<file path="src/rtl/bcd_pkg.sv">
// Shared constants and state encoding for the BCD <-> binary converters.
package bcd_pkg;

    // Bits per packed BCD digit
    localparam int DIG_W       = 4;
    // Reverse double-dabble correction: digits at or above this get DIG_ADJ_SUB removed
    localparam int DIG_ADJ_TH  = 8;
    localparam int DIG_ADJ_SUB = 3;
    // Largest legal decimal digit
    localparam int DIG_MAX     = 9;

    typedef enum logic [2:0] {
        IDLE  = 3'd0,
        SETUP = 3'd1,
        SHIFT = 3'd2,
        SUB   = 3'd3,
        DONE  = 3'd4
    } state_t;

endpackage

</file>
<file path="src/rtl/bcd_bin_if.sv">
// Handshake/data bundle for bcd_bin. The err signal only exists when
// BCD_BIN_CHK_EN is defined.
interface bcd_bin_if #(
    parameter int DIGITS = 4,
    parameter int BIN_W  = 14
);
    logic                  en;
    logic [4*DIGITS-1:0]   bcd_d_in;
    logic [BIN_W-1:0]      bin_d_out;
    logic                  rdy;
    logic                  busy;
`ifdef BCD_BIN_CHK_EN
    logic                  err;

    modport master (output en, bcd_d_in, input bin_d_out, rdy, busy, err);
    modport slave  (input en, bcd_d_in, output bin_d_out, rdy, busy, err);
`else
    modport master (output en, bcd_d_in, input bin_d_out, rdy, busy);
    modport slave  (input en, bcd_d_in, output bin_d_out, rdy, busy);
`endif
endinterface

</file>
<file path="src/rtl/bcd_digit_adj.sv">
// Combinational per-digit correction cell: a digit of 8 or more loses 3.
module bcd_digit_adj
    import bcd_pkg::*;
(
    input  logic [DIG_W-1:0] d,
    output logic [DIG_W-1:0] q
);

    assign q = (d >= DIG_W'(DIG_ADJ_TH)) ? d - DIG_W'(DIG_ADJ_SUB) : d;

endmodule

</file>
<file path="src/rtl/bcd_bin.sv">
// Sequential packed-BCD to binary converter (reverse double dabble).
// Optional input range check enabled by defining BCD_BIN_CHK_EN.
module bcd_bin
    import bcd_pkg::*;
#(
    parameter int DIGITS = 4,
    parameter int BIN_W  = 14,
    parameter int CNT_W  = 4
) (
    input  logic       clk,
    input  logic       rst,
    bcd_bin_if.slave   bus
);

    localparam int BCD_W = DIG_W * DIGITS;
    localparam int WRK_W = BCD_W + BIN_W;

    state_t                         state;
    // {bcd digits, binary result}; bits migrate from the BCD field into the binary field
    logic [WRK_W-1:0]               work;
    logic [CNT_W-1:0]               cnt;
    logic [DIGITS-1:0][DIG_W-1:0]   adj_q;

    // One correction cell per digit, all looking at the current BCD field
    for (genvar gi = 0; gi < DIGITS; gi++) begin : g_adj
        bcd_digit_adj u_adj (
            .d (work[BIN_W + gi*DIG_W +: DIG_W]),
            .q (adj_q[gi])
        );
    end

`ifdef BCD_BIN_CHK_EN
    logic bad_in;
    logic bad_q;

    // Flag any input nibble outside 0..9
    always_comb begin
        bad_in = 1'b0;
        for (int i = 0; i < DIGITS; i++)
            if (bus.bcd_d_in[i*DIG_W +: DIG_W] > DIG_W'(DIG_MAX)) bad_in = 1'b1;
    end
`endif

    // Conversion FSM with work register, shift counter and registered outputs
    always_ff @(posedge clk) begin
        if (rst) begin
            state         <= IDLE;
            work          <= '0;
            cnt           <= '0;
            bus.rdy       <= 1'b0;
            bus.busy      <= 1'b0;
            bus.bin_d_out <= '0;
`ifdef BCD_BIN_CHK_EN
            bus.err       <= 1'b0;
            bad_q         <= 1'b0;
`endif
        end else begin
            case (state)
                IDLE: begin
                    bus.rdy <= 1'b0;
`ifdef BCD_BIN_CHK_EN
                    bus.err <= 1'b0;
`endif
                    if (bus.en) begin
                        cnt      <= '0;
                        bus.busy <= 1'b1;
`ifdef BCD_BIN_CHK_EN
                        bad_q    <= bad_in;
                        if (bad_in) begin
                            // Zeroed work reg makes DONE publish a zero result
                            work  <= '0;
                            state <= DONE;
                        end else begin
                            work  <= {bus.bcd_d_in, BIN_W'(0)};
                            state <= SETUP;
                        end
`else
                        work  <= {bus.bcd_d_in, BIN_W'(0)};
                        state <= SETUP;
`endif
                    end
                end
                SETUP: state <= SHIFT;
                SHIFT: begin
                    work <= work >> 1;
                    cnt  <= cnt + 1'b1;
                    // The final shift is not followed by a correction pass
                    state <= (cnt == CNT_W'(BIN_W-1)) ? DONE : SUB;
                end
                SUB: begin
                    work  <= {adj_q, work[BIN_W-1:0]};
                    state <= SHIFT;
                end
                DONE: begin
                    bus.bin_d_out <= work[BIN_W-1:0];
                    bus.rdy       <= 1'b1;
                    bus.busy      <= 1'b0;
`ifdef BCD_BIN_CHK_EN
                    bus.err       <= bad_q;
`endif
                    state         <= IDLE;
                end
                default: state <= IDLE;
            endcase
        end
    end

endmodule

</file>
<file path="src/flat_wrapper.sv">
// flat-port wrapper written by rule: the top's interface ports become plain ports
module bcd_bin_flat import bcd_pkg::*;
#(
    parameter int DIGITS = 4,
    parameter int BIN_W  = 14,
    parameter int CNT_W  = 4
)
  (clk, rst, bus_en, bus_bcd_d_in, bus_bin_d_out, bus_rdy, bus_busy);
  bcd_bin_if #(.DIGITS(DIGITS), .BIN_W(BIN_W)) bus_i ();
  input  logic clk;
  input  logic rst;
  input wire logic [$bits(bus_i.en)-1:0] bus_en;
  input wire logic [$bits(bus_i.bcd_d_in)-1:0] bus_bcd_d_in;
  output wire logic [$bits(bus_i.bin_d_out)-1:0] bus_bin_d_out;
  output wire logic [$bits(bus_i.rdy)-1:0] bus_rdy;
  output wire logic [$bits(bus_i.busy)-1:0] bus_busy;
  assign bus_i.en = bus_en;
  assign bus_i.bcd_d_in = bus_bcd_d_in;
  assign bus_bin_d_out = bus_i.bin_d_out;
  assign bus_rdy = bus_i.rdy;
  assign bus_busy = bus_i.busy;
  bcd_bin #(.DIGITS(DIGITS), .BIN_W(BIN_W), .CNT_W(CNT_W)) u_core (.clk(clk), .rst(rst), .bus(bus_i));
endmodule
</file>
<file path="config.mk">
export PLATFORM = asap7
export DESIGN_NAME = bcd_bin_flat
export DESIGN_NICKNAME = d
export VERILOG_FILES = /design/src/rtl/bcd_pkg.sv /design/src/rtl/bcd_bin_if.sv /design/src/rtl/bcd_digit_adj.sv /design/src/rtl/bcd_bin.sv /design/src/flat_wrapper.sv
export SDC_FILE = /design/constraint.sdc
export NUM_CORES = 1
export LEC_CHECK = 0
export ABC_AREA = 1
export BUFFER_PORTS_ARGS = -buffer_cell BUFx3_ASAP7_75t_R
export CAP_MARGIN = 25
export CORE_UTILIZATION = 50
export CORNER = WC
export DETAILED_ROUTE_END_ITERATION = 8
export PLACE_DENSITY = 0.71
export SYNTH_ARGS = -nofsm -noshare
export SYNTH_HDL_FRONTEND = slang
export SYNTH_HIERARCHICAL = 1
export SYNTH_MINIMUM_KEEP_SIZE = 0
export SYNTH_SLANG_ARGS = --single-unit
</file>
<file path="constraint.sdc">
# times in ps, capacitances in fF
create_clock -name clk -period 500 [get_ports clk]
set_clock_uncertainty 20 [all_clocks]
set_input_delay 100 -clock clk [delete_from_list [all_inputs] [get_ports clk]]
set_output_delay 100 -clock clk [all_outputs]
set_load 0.5 [all_outputs]
</file>
<file path="asap7_excerpts/config.mk">
# From asap7/config.mk (excerpt)
# The design's config.mk overrides what is set with ?=.
export DONT_USE_CELLS          = *x1p*_ASAP7* *xp*_ASAP7*
export DONT_USE_CELLS          += SDF* ICG*
export IO_PLACER_H             ?= M4
export IO_PLACER_V             ?= M5
export PLACE_DENSITY ?= 0.60
export MIN_ROUTING_LAYER       ?= M2
export MIN_CLK_ROUTING_LAYER   ?= M4
export MAX_ROUTING_LAYER       ?= M7
</file>
<file path="asap7_excerpts/tech.lef">
# From asap7/lef/asap7_tech_1x_201209.lef (excerpt)
LAYER M1
  TYPE ROUTING ;
  DIRECTION VERTICAL ;
  PITCH 0.036 ;
  WIDTH 0.018 ;
END M1
LAYER M2
  TYPE ROUTING ;
  DIRECTION HORIZONTAL ;
  WIDTH 0.018 ;
  PITCH 0.045 0.036 ;
END M2
LAYER M3
  TYPE ROUTING ;
  DIRECTION VERTICAL ;
  PITCH 0.036 ;
  WIDTH 0.018 ;
END M3
LAYER M4
  TYPE ROUTING ;
  DIRECTION HORIZONTAL ;
  PITCH 0.048 ;
  WIDTH 0.024 ;
END M4
LAYER M5
  TYPE ROUTING ;
  DIRECTION VERTICAL ;
  PITCH 0.048 ;
  WIDTH 0.024 ;
END M5
LAYER M6
  TYPE ROUTING ;
  DIRECTION HORIZONTAL ;
  PITCH 0.064 ;
  WIDTH 0.032 ;
END M6
LAYER M7
  TYPE ROUTING ;
  DIRECTION VERTICAL ;
  PITCH 0.064 ;
  WIDTH 0.032 ;
  TYPE ROUTING ;
  DIRECTION VERTICAL ;
END M7
# From asap7/lef/asap7sc7p5t_28_R_1x_220121a.lef (excerpt)
SITE asap7sc7p5t
  CLASS CORE ;
  SIZE 0.054 BY 0.270 ;
END asap7sc7p5t
</file>
<file path="asap7_excerpts/setRC.tcl">
# From asap7/setRC.tcl (excerpt)
# Resistance in kohm and capacitance in fF, per um of wire. Final timing uses extracted values instead.
set_layer_rc -layer M2 -resistance 4.62311E-02 -capacitance 1.84542E-01
set_layer_rc -layer M3 -resistance 3.63251E-02 -capacitance 1.53955E-01
set_layer_rc -layer M4 -resistance 2.03083E-02 -capacitance 1.89434E-01
set_layer_rc -layer M5 -resistance 1.93005E-02 -capacitance 1.71593E-01
set_layer_rc -layer M6 -resistance 1.18619E-02 -capacitance 1.76146E-01
set_layer_rc -layer M7 -resistance 1.25311E-02 -capacitance 1.47030E-01
set_wire_rc -signal -resistance 3.23151E-02 -capacitance 1.73323E-01
set_wire_rc -clock -resistance 5.13971E-02 -capacitance 1.44549E-01
</file>
<file path="asap7_excerpts/cells.lib">
/* Excerpt of the cell library that the flow read, with its values unchanged. It holds, for a
   selection of cell families, the type with the most instances after synthesis (run 1). Some cells
   of the worst setup path after layout (run 1) are included. Some of that path's arcs have their
   delay table, in full. Where several tables fit an arc's edges, the slowest sets its delay; tables
   that set no delay on this path are left out. All files have the units and conditions of the
   first. Other cells, attributes and tables are omitted. */
/* asap7/lib/NLDM/asap7sc7p5t_INVBUF_RVT_SS_nldm_220122.lib.gz */
library (asap7sc7p5t_INVBUF_RVT_SS_nldm_211120) {
  delay_model : table_lookup;
  capacitive_load_unit (1,ff);
  leakage_power_unit : "1pW";
  time_unit : "1ps";
  voltage_unit : "1V";
  nom_temperature : 100;
  nom_voltage : 0.63;
  operating_conditions (PVT_0P63V_100C) {
    process : 1;
    temperature : 100;
    voltage : 0.63;
  }
  lu_table_template (delay_template_7x7_x1) {
    variable_1 : input_net_transition;
    variable_2 : total_output_net_capacitance;
  }
  cell (INVx1_ASAP7_75t_R) {
    area : 0.04374;
    leakage_power () {
      value : 707.158;
    }
    pin (Y) {
      direction : output;
      function : "!A";
    }
    pin (A) {
      direction : input;
      capacitance : 0.578766;
    }
  }
  cell (INVx3_ASAP7_75t_R) {
    area : 0.0729;
    pin (Y) {
      direction : output;
      function : "!A";
      timing () {
        related_pin : "A";
        timing_sense : negative_unate;
        timing_type : combinational;
        cell_fall (delay_template_7x7_x1) {
          index_1 ("5, 10, 20, 40, 80, 160, 320");
          index_2 ("1.44, 2.88, 5.76, 11.52, 23.04, 46.08, 92.16");
          values ( \
            "6.6227, 9.01092, 13.7301, 23.0647, 41.7038, 78.8235, 153.192", \
            "8.48408, 10.7849, 15.5199, 24.868, 43.4394, 80.6075, 154.987", \
            "11.2209, 14.3869, 19.3142, 28.6378, 47.1749, 84.3335, 158.761", \
            "14.9617, 19.5175, 26.2252, 36.3408, 54.9979, 92.0915, 166.119", \
            "19.9924, 26.2912, 36.0137, 49.9321, 70.5074, 107.595, 181.751", \
            "26.8484, 35.6306, 49.2485, 68.9588, 97.2567, 138.824, 212.603", \
            "35.8842, 48.1267, 66.9776, 94.812, 134.175, 191.672, 275.878" \
          );
        }
      }
    }
    pin (A) {
      direction : input;
      capacitance : 1.64217;
    }
  }
}
/* asap7/lib/NLDM/asap7sc7p5t_OA_RVT_SS_nldm_211120.lib.gz */
library (asap7sc7p5t_OA_RVT_SS_nldm_211120) {
  lu_table_template (delay_template_7x7_x1) {
    variable_1 : input_net_transition;
    variable_2 : total_output_net_capacitance;
  }
  cell (OAI21x1_ASAP7_75t_R) {
    area : 0.11664;
    leakage_power () {
      value : 1909.21;
    }
    pin (Y) {
      direction : output;
      function : "(!A1 * !A2) + (!B)";
      timing () {
        related_pin : "B";
        timing_sense : negative_unate;
        timing_type : combinational;
        when : "(!A1 * A2)";
        cell_rise (delay_template_7x7_x1) {
          index_1 ("5, 10, 20, 40, 80, 160, 320");
          index_2 ("0.72, 1.44, 2.88, 5.76, 11.52, 23.04, 46.08");
          values ( \
            "8.19309, 10.6471, 15.4318, 24.8415, 43.4322, 80.3532, 154.138", \
            "10.0021, 12.4443, 17.2734, 26.6699, 45.2691, 82.1106, 155.905", \
            "13.127, 16.0985, 20.9088, 30.3401, 48.9148, 85.7386, 159.617", \
            "17.3281, 21.4782, 27.9025, 37.7898, 56.5249, 93.3597, 166.807", \
            "22.5273, 28.4069, 37.5461, 51.2348, 71.7405, 108.416, 181.954", \
            "29.4795, 37.3772, 49.853, 68.9782, 97.3954, 139.059, 212.137", \
            "37.8437, 48.1842, 65.2948, 91.8773, 131.752, 189.849, 273.82" \
          );
        }
      }
    }
    pin (A1) {
      direction : input;
      capacitance : 1.02824;
    }
    pin (A2) {
      direction : input;
      capacitance : 0.874367;
    }
    pin (B) {
      direction : input;
      capacitance : 1.16756;
    }
  }
}
/* asap7/lib/NLDM/asap7sc7p5t_SEQ_RVT_SS_nldm_220123.lib */
library (asap7sc7p5t_SEQ_RVT_SS_nldm_220123) {
  cell (DFFHQNx1_ASAP7_75t_R) {
    area : 0.2916;
    leakage_power () {
      value : 3148.24;
    }
    pin (QN) {
      direction : output;
      function : "IQN";
    }
    pin (CLK) {
      direction : input;
      capacitance : 0.446638;
    }
    pin (D) {
      direction : input;
      capacitance : 0.524726;
    }
    ff (IQN,IQNN) {
      clocked_on : "CLK";
      next_state : "!D";
    }
  }
}
/* asap7/lib/NLDM/asap7sc7p5t_SIMPLE_RVT_SS_nldm_211120.lib.gz */
library (asap7sc7p5t_SIMPLE_RVT_SS_nldm_211120) {
  cell (NAND2x1_ASAP7_75t_R) {
    area : 0.08748;
    leakage_power () {
      value : 1019.9;
    }
    pin (Y) {
      direction : output;
      function : "(!A) + (!B)";
    }
    pin (A) {
      direction : input;
      capacitance : 0.924899;
    }
    pin (B) {
      direction : input;
      capacitance : 0.924444;
    }
  }
}
</file>
# ---- The excerpt's cells in the synthesized netlist (run 1)
# cell n area_um2
set synth_cells_by_type {}
lappend synth_cells_by_type {DFFHQNx1 53 15.455}
lappend synth_cells_by_type {OAI21x1 44 5.132}
lappend synth_cells_by_type {INVx1 40 1.750}
lappend synth_cells_by_type {NAND2x1 34 2.974}
lappend synth_cells_by_type {INVx3 1 0.073}
lappend synth_cells_by_type {{types not in the excerpt (25)} 161 18.415}
lappend synth_cells_by_type {{all cells} 333 43.798}

# ---- Cell delays on the worst setup path of the routed design (run 1)
# Loads are pin plus wire capacitance. Wire resistance can move a delay away from a plain table lookup.
dict set report layout_path_start {
  path_kind {reg2reg}
  launch_clk_at_ps 88.2
}
# cell arc edges input_wire_delay_ps in_slew_ps fanout load_cap_fF cell_delay_ps
set layout_arcs {}
lappend layout_arcs {DFFHQNx1 {CLK to QN} {rise to rise} 0.0 77.8 5 5.94 133.2}
lappend layout_arcs {INVx3 {A to Y} {rise to fall} 0.3 102.0 2 4.52 34.9}
lappend layout_arcs {NAND2x2 {B to Y} {fall to rise} 0.2 40.4 11 12.64 61.1}
lappend layout_arcs {BUFx2 {A to Y} {rise to rise} 0.7 116.2 8 8.73 78.0}
lappend layout_arcs {NAND2x1 {B to Y} {rise to fall} 0.7 71.8 1 1.29 26.6}
lappend layout_arcs {OAI21x1 {B to Y} {fall to rise} 0.1 30.2 1 1.05 16.9}
lappend layout_arcs {NOR2x1 {B to Y} {rise to fall} 0.1 43.6 1 0.97 23.1}
lappend layout_arcs {AOI21x1 {A2 to Y} {fall to rise} 0.1 21.5 1 0.59 18.2}
dict set report layout_path_end {
  arrival_time_ps 482.6
  required_time_ps 549.4
  setup_slack_ps 66.8
}

==> flow_metrics.tcl, run 1 <==
set metrics [dict create \
    synth_nets 352 \
    path_buf_inv 2 \
    die-height_um 11.4 \
    synthMostInstantiatedCell "DFFHQNx1_ASAP7_75t_R" \
    post_cts.resized_instances 0 \
    cellPowerDensity_mw_per_mm2 5400 \
    max_slew.worst_pin.slew_ps 235 \
    route.antenna.remaining_nets 0 \
    cts_buffer_depth 2 \
    post-synth-top-area-fraction_pct 35.3 \
    cts_inserted_buffers 5 \
    period_needed_ps 433 \
    ys_types 30 \
    root_buffer "BUFx2_ASAP7_75t_R" \
    ctsHoldBuffers 0 \
    port_buf_inserts 34 \
    intPower_mw 0.168 \
    fp.dieW_um 11.4 \
    core_area_um2 85.3 \
    antenna-diode-count 0 \
    synth_top_cells_by_area "DFFHQNx1_ASAP7_75t_R (35%), OAI21x1_ASAP7_75t_R (12%), NAND2x1_ASAP7_75t_R (6.8%)" \
    mappedNetlistArea_um2 43.8 \
    setup_tns_ps 0 \
    switching_fraction_of_total_power_pct 36.5 \
    clk_transition_reported_paths_ps 78 \
    grt_pass1_vias 2594 \
    detail_route.iter0.violations 43 \
    worst_hold_path_type "in -> reg" \
    drt_pre_antenna_iters 3 \
    pwr-share-comb_pct 33.8 \
    share_of_total_power_in_the_clock_network_pct 22.8 \
    placement_rows 34 \
    final-seq-area_um2 15.5 \
    critical-path-max-stage-delay_ps 133 \
    track_usage_pct 6.91 \
    hold_violations 0 \
    postSynthCellCount 333 \
    grt_max_degree 21 \
    critical-path-top-delay-family "flip-flops" \
    postCtsSetupBuffers 0 \
    tritoncts "built" \
    final_routed_wirelength_across_all_metal_layers_um 672 \
    routed-wl-m3_um 332 \
    layout.filler_cells 479 \
    arrival_ps 483 \
    vias_per_cell 6.25 \
    timing_worst_setup_path_type "reg -> reg" \
    routabilityCongestion 0.503 \
    route.detailed.wl_per_inst_um 1.54 \
    m2Wirelength_um 277 \
    synthFlopType "DFFHQNx1_ASAP7_75t_R" \
    io-pin-count 35 \
    post_synth.cell_area_avg_um2 0.132 \
    setup.worst_path.start_class "register" \
    timing.final.crit_share_pct 86.6 \
    timing.hold.ws_ps 20.5 \
    vdd_ir_drop_max_mv 2.07 \
    cts_htree_levels 2 \
    dieArea_um2 129 \
    clk-insertion-delay-late_ps 91 \
    finish.net_count 385 \
    detailroute.wirelength.m4_um 41 \
    post_synth_most_frequent_cells "DFFHQNx1_ASAP7_75t_R (53), OAI21x1_ASAP7_75t_R (44), INVx1_ASAP7_75t_R (40)" \
    synth_warnings 37 \
    path_max_fanout 11 \
    routed-via-count 2717 \
    maxClockFrequency_ghz 2.31 \
    run_status "finished, final reports clean" \
    netlist.top_cell.by_area "DFFHQNx1_ASAP7_75t_R" \
    drive_above_1_share_pct 25.9 \
    place_hpwl_um 501 \
    timing_max_transition_violations_final 0 \
    grt_pass1_wl_mm 1.15 \
    floorplan.initialDensity_pct 51.4 \
    seq_power_share_pct 43.4 \
    crit_chain "INVx3, NAND2x2, BUFx2, NAND2x1, OAI21x1, NOR2x1, AOI21x1" \
    total_leakage_power_nw 582 \
    drc_errors 0 \
    synth-seq-cells 53 \
    critical_path_required_ps 549 \
    area_delta_synth_final_pct 12.7 \
    rsz_0062_raised_after_global_routing "false" \
    setup_viol 0 \
    multi_input_comb_area_um2 24.4 \
    worstSetupEndpointType "register" \
    slew-limit-headroom_pct 26.5 \
    switching_power_mw 0.0973 \
    seq_area_frac_synth_pct 35.3 \
    max_cap_viol_count 0 \
    slowest_stage "DFFHQNx1_ASAP7_75t_R" \
    globalRoute.totalOverflow 0 \
    cts.sinks 53 \
    synthArstFlopShare_pct 0 \
]
[power by group through the flow]
stage	Clock [mW]	Combinational, mW	Sequential (mW)
after floorplan	0	0.0805	0.119
after global placement	0	0.0899	0.120
after detailed placement	0	0.0906	0.120
after CTS	0.0619	0.0908	0.116
after global routing	0.0648	0.0953	0.116
final	0.0608	0.0900	0.116
[final timing paths]
check	from	endpoint	slack (ps)	cells past startpoint
max	u_core/state[1]	u_core/work[17]	67	7
max reg2reg	u_core/state[1]	u_core/work[17]	67	7
min	rst	u_core/state[1]	21	2
min reg2reg	u_core/work[6]	u_core/work[5]	42	1
[cells by family (layout without fill, tap and decap cells)]
logic type                Yosys count  after routing  share of synthesized area [%]
xor gates and xnor gates            8              8                           3.06
DFF                                53             53                           35.3
buffers and inverters              63             97                           8.99
AOI/OAI and AO/OA                 100            100                           28.3
and+or+nand+nor                   109            109                           24.3
[placed cells by master (no fill, tap or decap), types with 2 or more instances in the layout]
cell type,n
AND2x2_ASAP7_75t_R,4
AND2x4_ASAP7_75t_R,4
AND3x1_ASAP7_75t_R,16
AO21x1_ASAP7_75t_R,2
AOI21x1_ASAP7_75t_R,24
AOI22x1_ASAP7_75t_R,14
BUFx2_ASAP7_75t_R,11
BUFx3_ASAP7_75t_R,35
BUFx6f_ASAP7_75t_R,2
DFFHQNx1_ASAP7_75t_R,53
INVx1_ASAP7_75t_R,39
INVx2_ASAP7_75t_R,2
INVx8_ASAP7_75t_R,4
NAND2x1_ASAP7_75t_R,34
NAND2x2_ASAP7_75t_R,7
NOR2x1_ASAP7_75t_R,23
NOR3x1_ASAP7_75t_R,2
OAI21x1_ASAP7_75t_R,44
OAI22x1_ASAP7_75t_R,14
OR2x2_ASAP7_75t_R,14
OR3x1_ASAP7_75t_R,2
XNOR2x1_ASAP7_75t_R,4
XOR2x2_ASAP7_75t_R,4
[through the flow]
step	std cells	power [mW]	setup slack (ps)	cell area (um^2)	utilization [%]
6_report	435	0.266	66.8	49.3	57.9
5_1_grt	435	0.276	46.2	49.3	57.9
4_1_cts	435	0.268	63.1	49.3	57.9
3_5_place_dp	427	0.210	78.8	48.1	56.4
3_3_place_gp	427	0.209	84.9	48.1	56.4
2_1_floorplan	333	0.200	121	43.8	-
[area by class of cell]
type                            count  share of cell area (%)
Multi-Input combinational cell    217                    49.5
Sequential cell                    53                    31.3
Timing Repair Buffer               43                    7.68
Inverter                           46                    5.02
Tap cell                           68                    4.02
Clock buffer                        6                    1.63
Clock inverter                      2                   0.857
[metal layers]
layer	vias to the layer above	part of all wire, %	track usage (%)
M2	1470	41	15.1
M3	83	49	14.4
M5	0	3.1	1.95
M7	-	0	0
M6	0	0	0
M1	1144	-	-
M4	20	6.1	2.14
[worst reg2reg max path, stage by stage (launching register included)]
cell	delay, ps
DFFHQNx1_ASAP7_75t_R	133
INVx3_ASAP7_75t_R	35
NAND2x2_ASAP7_75t_R	61
BUFx2_ASAP7_75t_R	79
NAND2x1_ASAP7_75t_R	27
OAI21x1_ASAP7_75t_R	17
NOR2x1_ASAP7_75t_R	23
AOI21x1_ASAP7_75t_R	18
[registers in the layout (all words and copies together), names as in the netlist]
register              count
u_core/bus.bin_d_out     14
u_core/bus.busy           1
u_core/bus.rdy            1
u_core/cnt                4
u_core/state              3
u_core/work              30
(Power assumes the default switching activity.)
==> run 2, diff against run 1 <==
ABC_AREA = unset   (was 1)
BUFFER_PORTS_ARGS = -buffer_cell BUFx4_ASAP7_75t_R   (was -buffer_cell BUFx3_ASAP7_75t_R)
==> run 2 against run 1 <==
Register-to-register slack better by 18 ps. Critical path type unchanged. Critical path depth down 3. Flip-flop and latch count unchanged. First-iteration DRC count up 30%. Largest cell class unchanged. Cell area down 12%.
==> flow_metrics.tcl, run 2 <==
set metrics [dict create \
    worstSetupEndpointType "register" \
    ctsHoldBuffers 0 \
    dieArea_um2 123 \
    m2Wirelength_um 255 \
    setup.worst_path.start_class "register" \
    detail_route.iter0.violations 56 \
    port_buf_inserts 34 \
    drive_above_1_share_pct 35.3 \
    routed-via-count 2518 \
    count_of_placed_standard_cells_including_taps 384 \
    worstHoldEndpoint "u_core/bus.rdy" \
    critical_path_required_ps 550 \
    final_routed_wirelength_across_all_metal_layers_um 603 \
    timing.final.crit_share_pct 83.0 \
    post_cts.resized_instances 0 \
    cts.sinks 53 \
    setup_tns_ps 0 \
    hold_violations 0 \
    run_status "finished, final reports clean" \
    io-pin-count 35 \
    critical-path-top-delay-family "flip-flops" \
    route.antenna.remaining_nets 0 \
    detailroute.wirelength.m4_um 43 \
    floorplan.initialDensity_pct 51.4 \
    dominant_combinational_cell_family_by_area_after_synthesis "compound AO/OA/AOI/OAI gates" \
    clk_transition_reported_paths_ps 85 \
    grt_pass1_vias 2347 \
    finish.net_count 344 \
    layout.cells.most_common_list "DFFHQNx1_ASAP7_75t_R (53), INVx1_ASAP7_75t_R (41), AND2x2_ASAP7_75t_R (35)" \
    hold_path.startpoint "rst" \
    synthFlopType "DFFHQNx1_ASAP7_75t_R" \
    cellPowerDensity_mw_per_mm2 4500 \
    path_buf_inv 1 \
    synth_warnings 37 \
    synth_xor_area_share_pct 4.80 \
    r2r_cells 4 \
    maxClockFrequency_ghz 2.41 \
    crit_chain "INVx1, AO21x1, NOR2x1, AO32x1" \
    routed-wl-m3_um 283 \
    pwr-share-comb_pct 20.6 \
    timing_max_transition_violations_final 0 \
    place_hpwl_um 425 \
    ys_types 28 \
    worst_hold_path_type "in -> reg" \
    drc_errors 0 \
    cts_inserted_buffers 5 \
    simple_gate_portion_of_the_synthesized_area_pct 19.3 \
    regMostFlops "u_core/work" \
    hold_path_depth 2 \
    seq_power_share_pct 54.5 \
    slew-limit-headroom_pct 26.7 \
    layout.cells.most_common "DFFHQNx1_ASAP7_75t_R" \
    finalNonFillerCells 392 \
    fp.dieW_um 11.1 \
    track_usage_pct 6.34 \
    adder_cell_share_of_the_synthesized_area_pct 0 \
    total_leakage_power_nw 555 \
    antenna-diode-count 0 \
    area_delta_synth_final_pct 4.94 \
    slowest_stage "DFFHQNx1_ASAP7_75t_R" \
    mappedNetlistArea_um2 41.3 \
    rr_startpoint "u_core/state[2]" \
    top_regs "u_core/work x30, u_core/bus.bin_d_out x14, u_core/cnt x4" \
    drt_pre_antenna_iters 4 \
    max_cap_viol_count 0 \
    synth_nets 347 \
    largest_register_ffs 30 \
    timing_worst_setup_path_type "reg -> reg" \
    placement_rows 33 \
    max_slew.worst_pin.slew_ps 235 \
    post_synth.cell_area_avg_um2 0.126 \
    postCtsSetupBuffers 0 \
    tritoncts "built" \
    r2r_setup_slack_ps 85 \
    route.detailed.wl_per_inst_um 1.54 \
    regToRegEndpoint "u_core/work[16]" \
    intPower_mw 0.138 \
    arrival_ps 465 \
    cts_htree_levels 2 \
    grt_max_degree 29 \
    globalRoute.totalOverflow 0 \
    switching_power_mw 0.0569 \
    synth_compound_area_share_pct 22.4 \
    routabilityCongestion 0.516 \
    path_max_fanout 15 \
    core_area_um2 80.4 \
    post_synth_most_frequent_cells "DFFHQNx1_ASAP7_75t_R (53), INVx1_ASAP7_75t_R (41), AND2x2_ASAP7_75t_R (35)" \
    share_of_total_power_in_the_clock_network_pct 24.9 \
    critical-path-max-stage-delay_ps 138 \
    period_needed_ps 415 \
    grt_pass1_wl_mm 1.04 \
    switching_fraction_of_total_power_pct 29.2 \
    vdd_ir_drop_max_mv 1.45 \
    seq_area_frac_synth_pct 37.4 \
    synthMostInstantiatedCell "DFFHQNx1_ASAP7_75t_R" \
    root_buffer "BUFx2_ASAP7_75t_R" \
    cts_buffer_depth 2 \
    setup_viol 0 \
    rsz_0062_raised_after_global_routing "false" \
    post-synth-top-area-fraction_pct 37.4 \
    netlist.top_cell.by_area "DFFHQNx1_ASAP7_75t_R" \
    vias_per_cell 6.42 \
    synthArstFlopShare_pct 0 \
    postSynthCellCount 328 \
    synth_top_cells_by_area "DFFHQNx1_ASAP7_75t_R (37%), AND2x2_ASAP7_75t_R (7.4%), OAI22x1_ASAP7_75t_R (5.6%)" \
    clk-insertion-delay-late_ps 92 \
    die-height_um 11.1 \
    synth-seq-cells 53 \
]
-- run 2: worst max path at each step --
stage               startpoint              end  slack [ps]  depth (start not counted)
3_5_place_dp   u_core/state[2]  u_core/work[23]         107                          4
3_3_place_gp   u_core/state[2]  u_core/work[19]         111                          4
4_1_cts        u_core/state[2]  u_core/work[14]          89                          4
6_report       u_core/state[2]  u_core/work[16]          85                          4
5_1_grt        u_core/state[2]  u_core/work[16]          75                          4
2_1_floorplan  u_core/work[29]  u_core/work[28]         123                          8
-- run 2: power by group through the flow --
stage	Combinational (mW)	Clock [mW]	Sequential [mW]
2_1_floorplan	0.0402	0	0.110
3_3_place_gp	0.0399	0	0.110
3_5_place_dp	0.0401	0	0.110
4_1_cts	0.0403	0.0497	0.106
5_1_grt	0.0424	0.0524	0.107
6_report	0.0402	0.0487	0.106
-- run 2: cell type report --
class                      instances  area (um^2)
fill                             430         37.0
multi-input combinational        182         19.2
sequential                        53         15.5
timing repair buffer              40         3.91
inverter                          43         1.92
tap                               66         1.92
clock inverter                     3        0.539
clock buffer                       5        0.365
-- run 2: cell families (layout without fill, tap and decap cells) --
logic type	Yosys count	after routing
and+or+nand+nor	89	89
buffers and inverters	93	91
DFF	53	53
AOI/OAI and AO/OA	81	81
xor gates and xnor gates	12	12
-- run 2: metal layers --
layer / vias up / global-route usage [%] / part of all wire, %
M1: 1053 / - / -
M2: 1329 / 14.6 / 42
M4: 25 / 2.27 / 7.1
M5: 0 / 2.08 / 3.3
M3: 111 / 12.0 / 47
M7: - / 0 / 0
M6: 0 / 0 / 0
-- run 2: metrics by stage --
| step | instance area, um^2 | setup slack, ps | util [%] | power (mW) | hold WS, ps |
|---|---|---|---|---|---|
| 6_report | 43.4 | 84.8 | 54.0 | 0.195 | 10.7 |
| 5_1_grt | 43.4 | 75.4 | 54.0 | 0.202 | 6.52 |
| 4_1_cts | 43.4 | 88.8 | 54.0 | 0.196 | 7.88 |
| 3_5_place_dp | 42.5 | 107 | 52.8 | 0.150 | 57.3 |
| 3_3_place_gp | 42.5 | 111 | 52.8 | 0.150 | 57.0 |
| 2_1_floorplan | 41.3 | 123 | - | 0.150 | 55.0 |
==> run 3, diff against run 2 <==
ABC_AREA = 1   (was unset)
PLACE_DENSITY = 0.74   (was 0.71)
clock period = 380 ps   (was 500 ps; I/O delays follow)
==> run 3 against run 2 <==
Global-route usage is 0.68 points higher. Non-clock buffer count grew 16. Fmax increased by 13%. Sequential share of layout area is 5.4 points lower. Cell count is 14% higher. Cell area up 18%. Register-to-register slack worse by 73 ps. Sequential power is 42% higher.
==> flow_metrics.tcl, run 3 (synthesis gave the netlist of run 1 again) <==
set metrics [dict create \
    route.detailed.wl_per_inst_um 1.52 \
    finalNonFillerCells 448 \
    vias_per_cell 6.35 \
    grt_pass1_wl_mm 1.20 \
    io-pin-count 35 \
    ctsHoldBuffers 0 \
    timing_worst_setup_path_type "reg -> reg" \
    drt_pre_antenna_iters 3 \
    setup_viol 0 \
    placement_rows 34 \
    port_buf_inserts 34 \
    routed-via-count 2846 \
    maxClockFrequency_ghz 2.71 \
    worstSetupEndpointType "register" \
    floorplan.initialDensity_pct 51.4 \
    grt_pass1_vias 2817 \
    worst_hold_path_type "in -> reg" \
    layout.filler_cells 486 \
    track_usage_pct 7.02 \
    place_hpwl_um 514 \
    regMostFlops "u_core/work" \
    cellPowerDensity_mw_per_mm2 6990 \
    tritoncts "built" \
    final_routed_wirelength_across_all_metal_layers_um 681 \
    top_regs "u_core/work x30, u_core/bus.bin_d_out x14, u_core/cnt x4" \
    finish.net_count 398 \
    antenna-diode-count 0 \
    detail_route.iter0.violations 48 \
    routabilityCongestion 0.503 \
    count_of_placed_standard_cells_including_taps 437 \
    cts_inserted_buffers 5 \
    cts_buffer_depth 2 \
    cts_htree_levels 2 \
    setup.worst_path.start_class "register" \
    layout.cells.most_common "DFFHQNx1_ASAP7_75t_R" \
    globalRoute.totalOverflow 0 \
    grt_max_degree 27 \
    slew-limit-headroom_pct 58.9 \
    max_cap_viol_count 0 \
    die-height_um 11.4 \
    period_needed_ps 369 \
    fp.dieW_um 11.4 \
    drc_errors 0 \
    arrival_ps 415 \
    drive_above_1_share_pct 28.7 \
    critical_path_required_ps 426 \
    core_area_um2 85.3 \
    dieArea_um2 129 \
    hold_violations 0 \
    clk-insertion-delay-late_ps 93 \
    run_status "finished, final reports clean" \
    max_slew.worst_pin.slew_ps 132 \
    total_leakage_power_nw 627 \
    root_buffer "BUFx2_ASAP7_75t_R" \
    timing.final.crit_share_pct 97.0 \
    route.antenna.remaining_nets 0 \
    vdd_ir_drop_max_mv 2.05 \
    largest_register_ffs 30 \
    area_delta_synth_final_pct 16.6 \
    timing_max_transition_violations_final 0 \
    cts.sinks 53 \
    rsz_0062_raised_after_global_routing "false" \
    layout.cells.most_common_list "DFFHQNx1_ASAP7_75t_R (53), OAI21x1_ASAP7_75t_R (44), INVx1_ASAP7_75t_R (38)" \
    path_max_fanout 14 \
    clk_transition_reported_paths_ps 88 \
    setup_tns_ps 0 \
]
[run 3: changes by cell type in the layout (fill, tap and decap cells not counted), sizes merged, moves of 17 or more]
cell,change
OAI21,+44
OR3,-18
NOR2,+21
AOI21,+20
AND2,-27
NAND2,+18
BUF,+17
AO21,-24
[run 3: area by class of cell]
cell class | count | area [um^2] | share of cell area, %
multi-input cells | 217 | 24.4 | 47.8
repair buffers | 56 | 5.51 | 10.8
clock inverters | 2 | 0.423 | 0.828
flip-flops and latches | 53 | 15.5 | 30.3
well taps | 68 | 1.98 | 3.88
clock buffers | 6 | 0.802 | 1.57
inverters | 46 | 2.49 | 4.88
[run 3: final timing paths]
path	from	endpoint	slack, ps	cells past startpoint
setup reg to reg	u_core/state[2]	u_core/work[2]	11	5
hold reg to reg	u_core/work[12]	u_core/work[11]	42	1
hold / removal	bus_en	u_core/cnt[2]	13	4
setup / recovery	u_core/state[2]	u_core/work[2]	11	5
[run 3: power breakdown]
| group | internal (mW) | switching (mW) |
|---|---|---|
| clock | 0.0350 | 0.0457 |
| sequential | 0.144 | 0.00692 |
| combinational | 0.0467 | 0.0776 |
[run 3: per-layer routing]
layer / wire length [um] / global-route usage (%) / vias to the layer above
M1: - / - / 1170
M2: 273 / 15.4 / 1563
M3: 353 / 15.0 / 92
M4: 42 / 2.24 / 21
M5: 12 / 1.26 / 0
M6: 0 / 0 / 0
M7: 0 / 0 / -
[run 3: through the flow]
step | utilization [%] | setup slack [ps] | hold WS, ps | instance area (um^2) | total power, mW
3_3_place_gp | 58.0 | 4.91 | 52.8 | 49.5 | 0.279
4_1_cts | 59.7 | 1.01 | 12.4 | 50.9 | 0.357
6_report | 59.9 | 11.3 | 13.1 | 51.1 | 0.357
3_5_place_dp | 58.0 | 5.16 | 54.2 | 49.5 | 0.280
5_1_grt | 59.9 | 0.00361 | 11.6 | 51.1 | 0.369
2_1_floorplan | - | 1.14 | 52.1 | 43.8 | 0.262
[run 3: critical path, stage by stage (launching register included)]
cell,delay [ps]
DFFHQNx1_ASAP7_75t_R,105
BUFx6f_ASAP7_75t_R,39
NAND3x1_ASAP7_75t_R,50
OAI21x1_ASAP7_75t_R,35
BUFx3_ASAP7_75t_R,61
OAI22x1_ASAP7_75t_R,29
[run 3: what timing repair did]
item	4_1_cts	5_1_grt
setup buffers	2	1
endpoints found under the setup margin	18	28
resized for setup	0	5
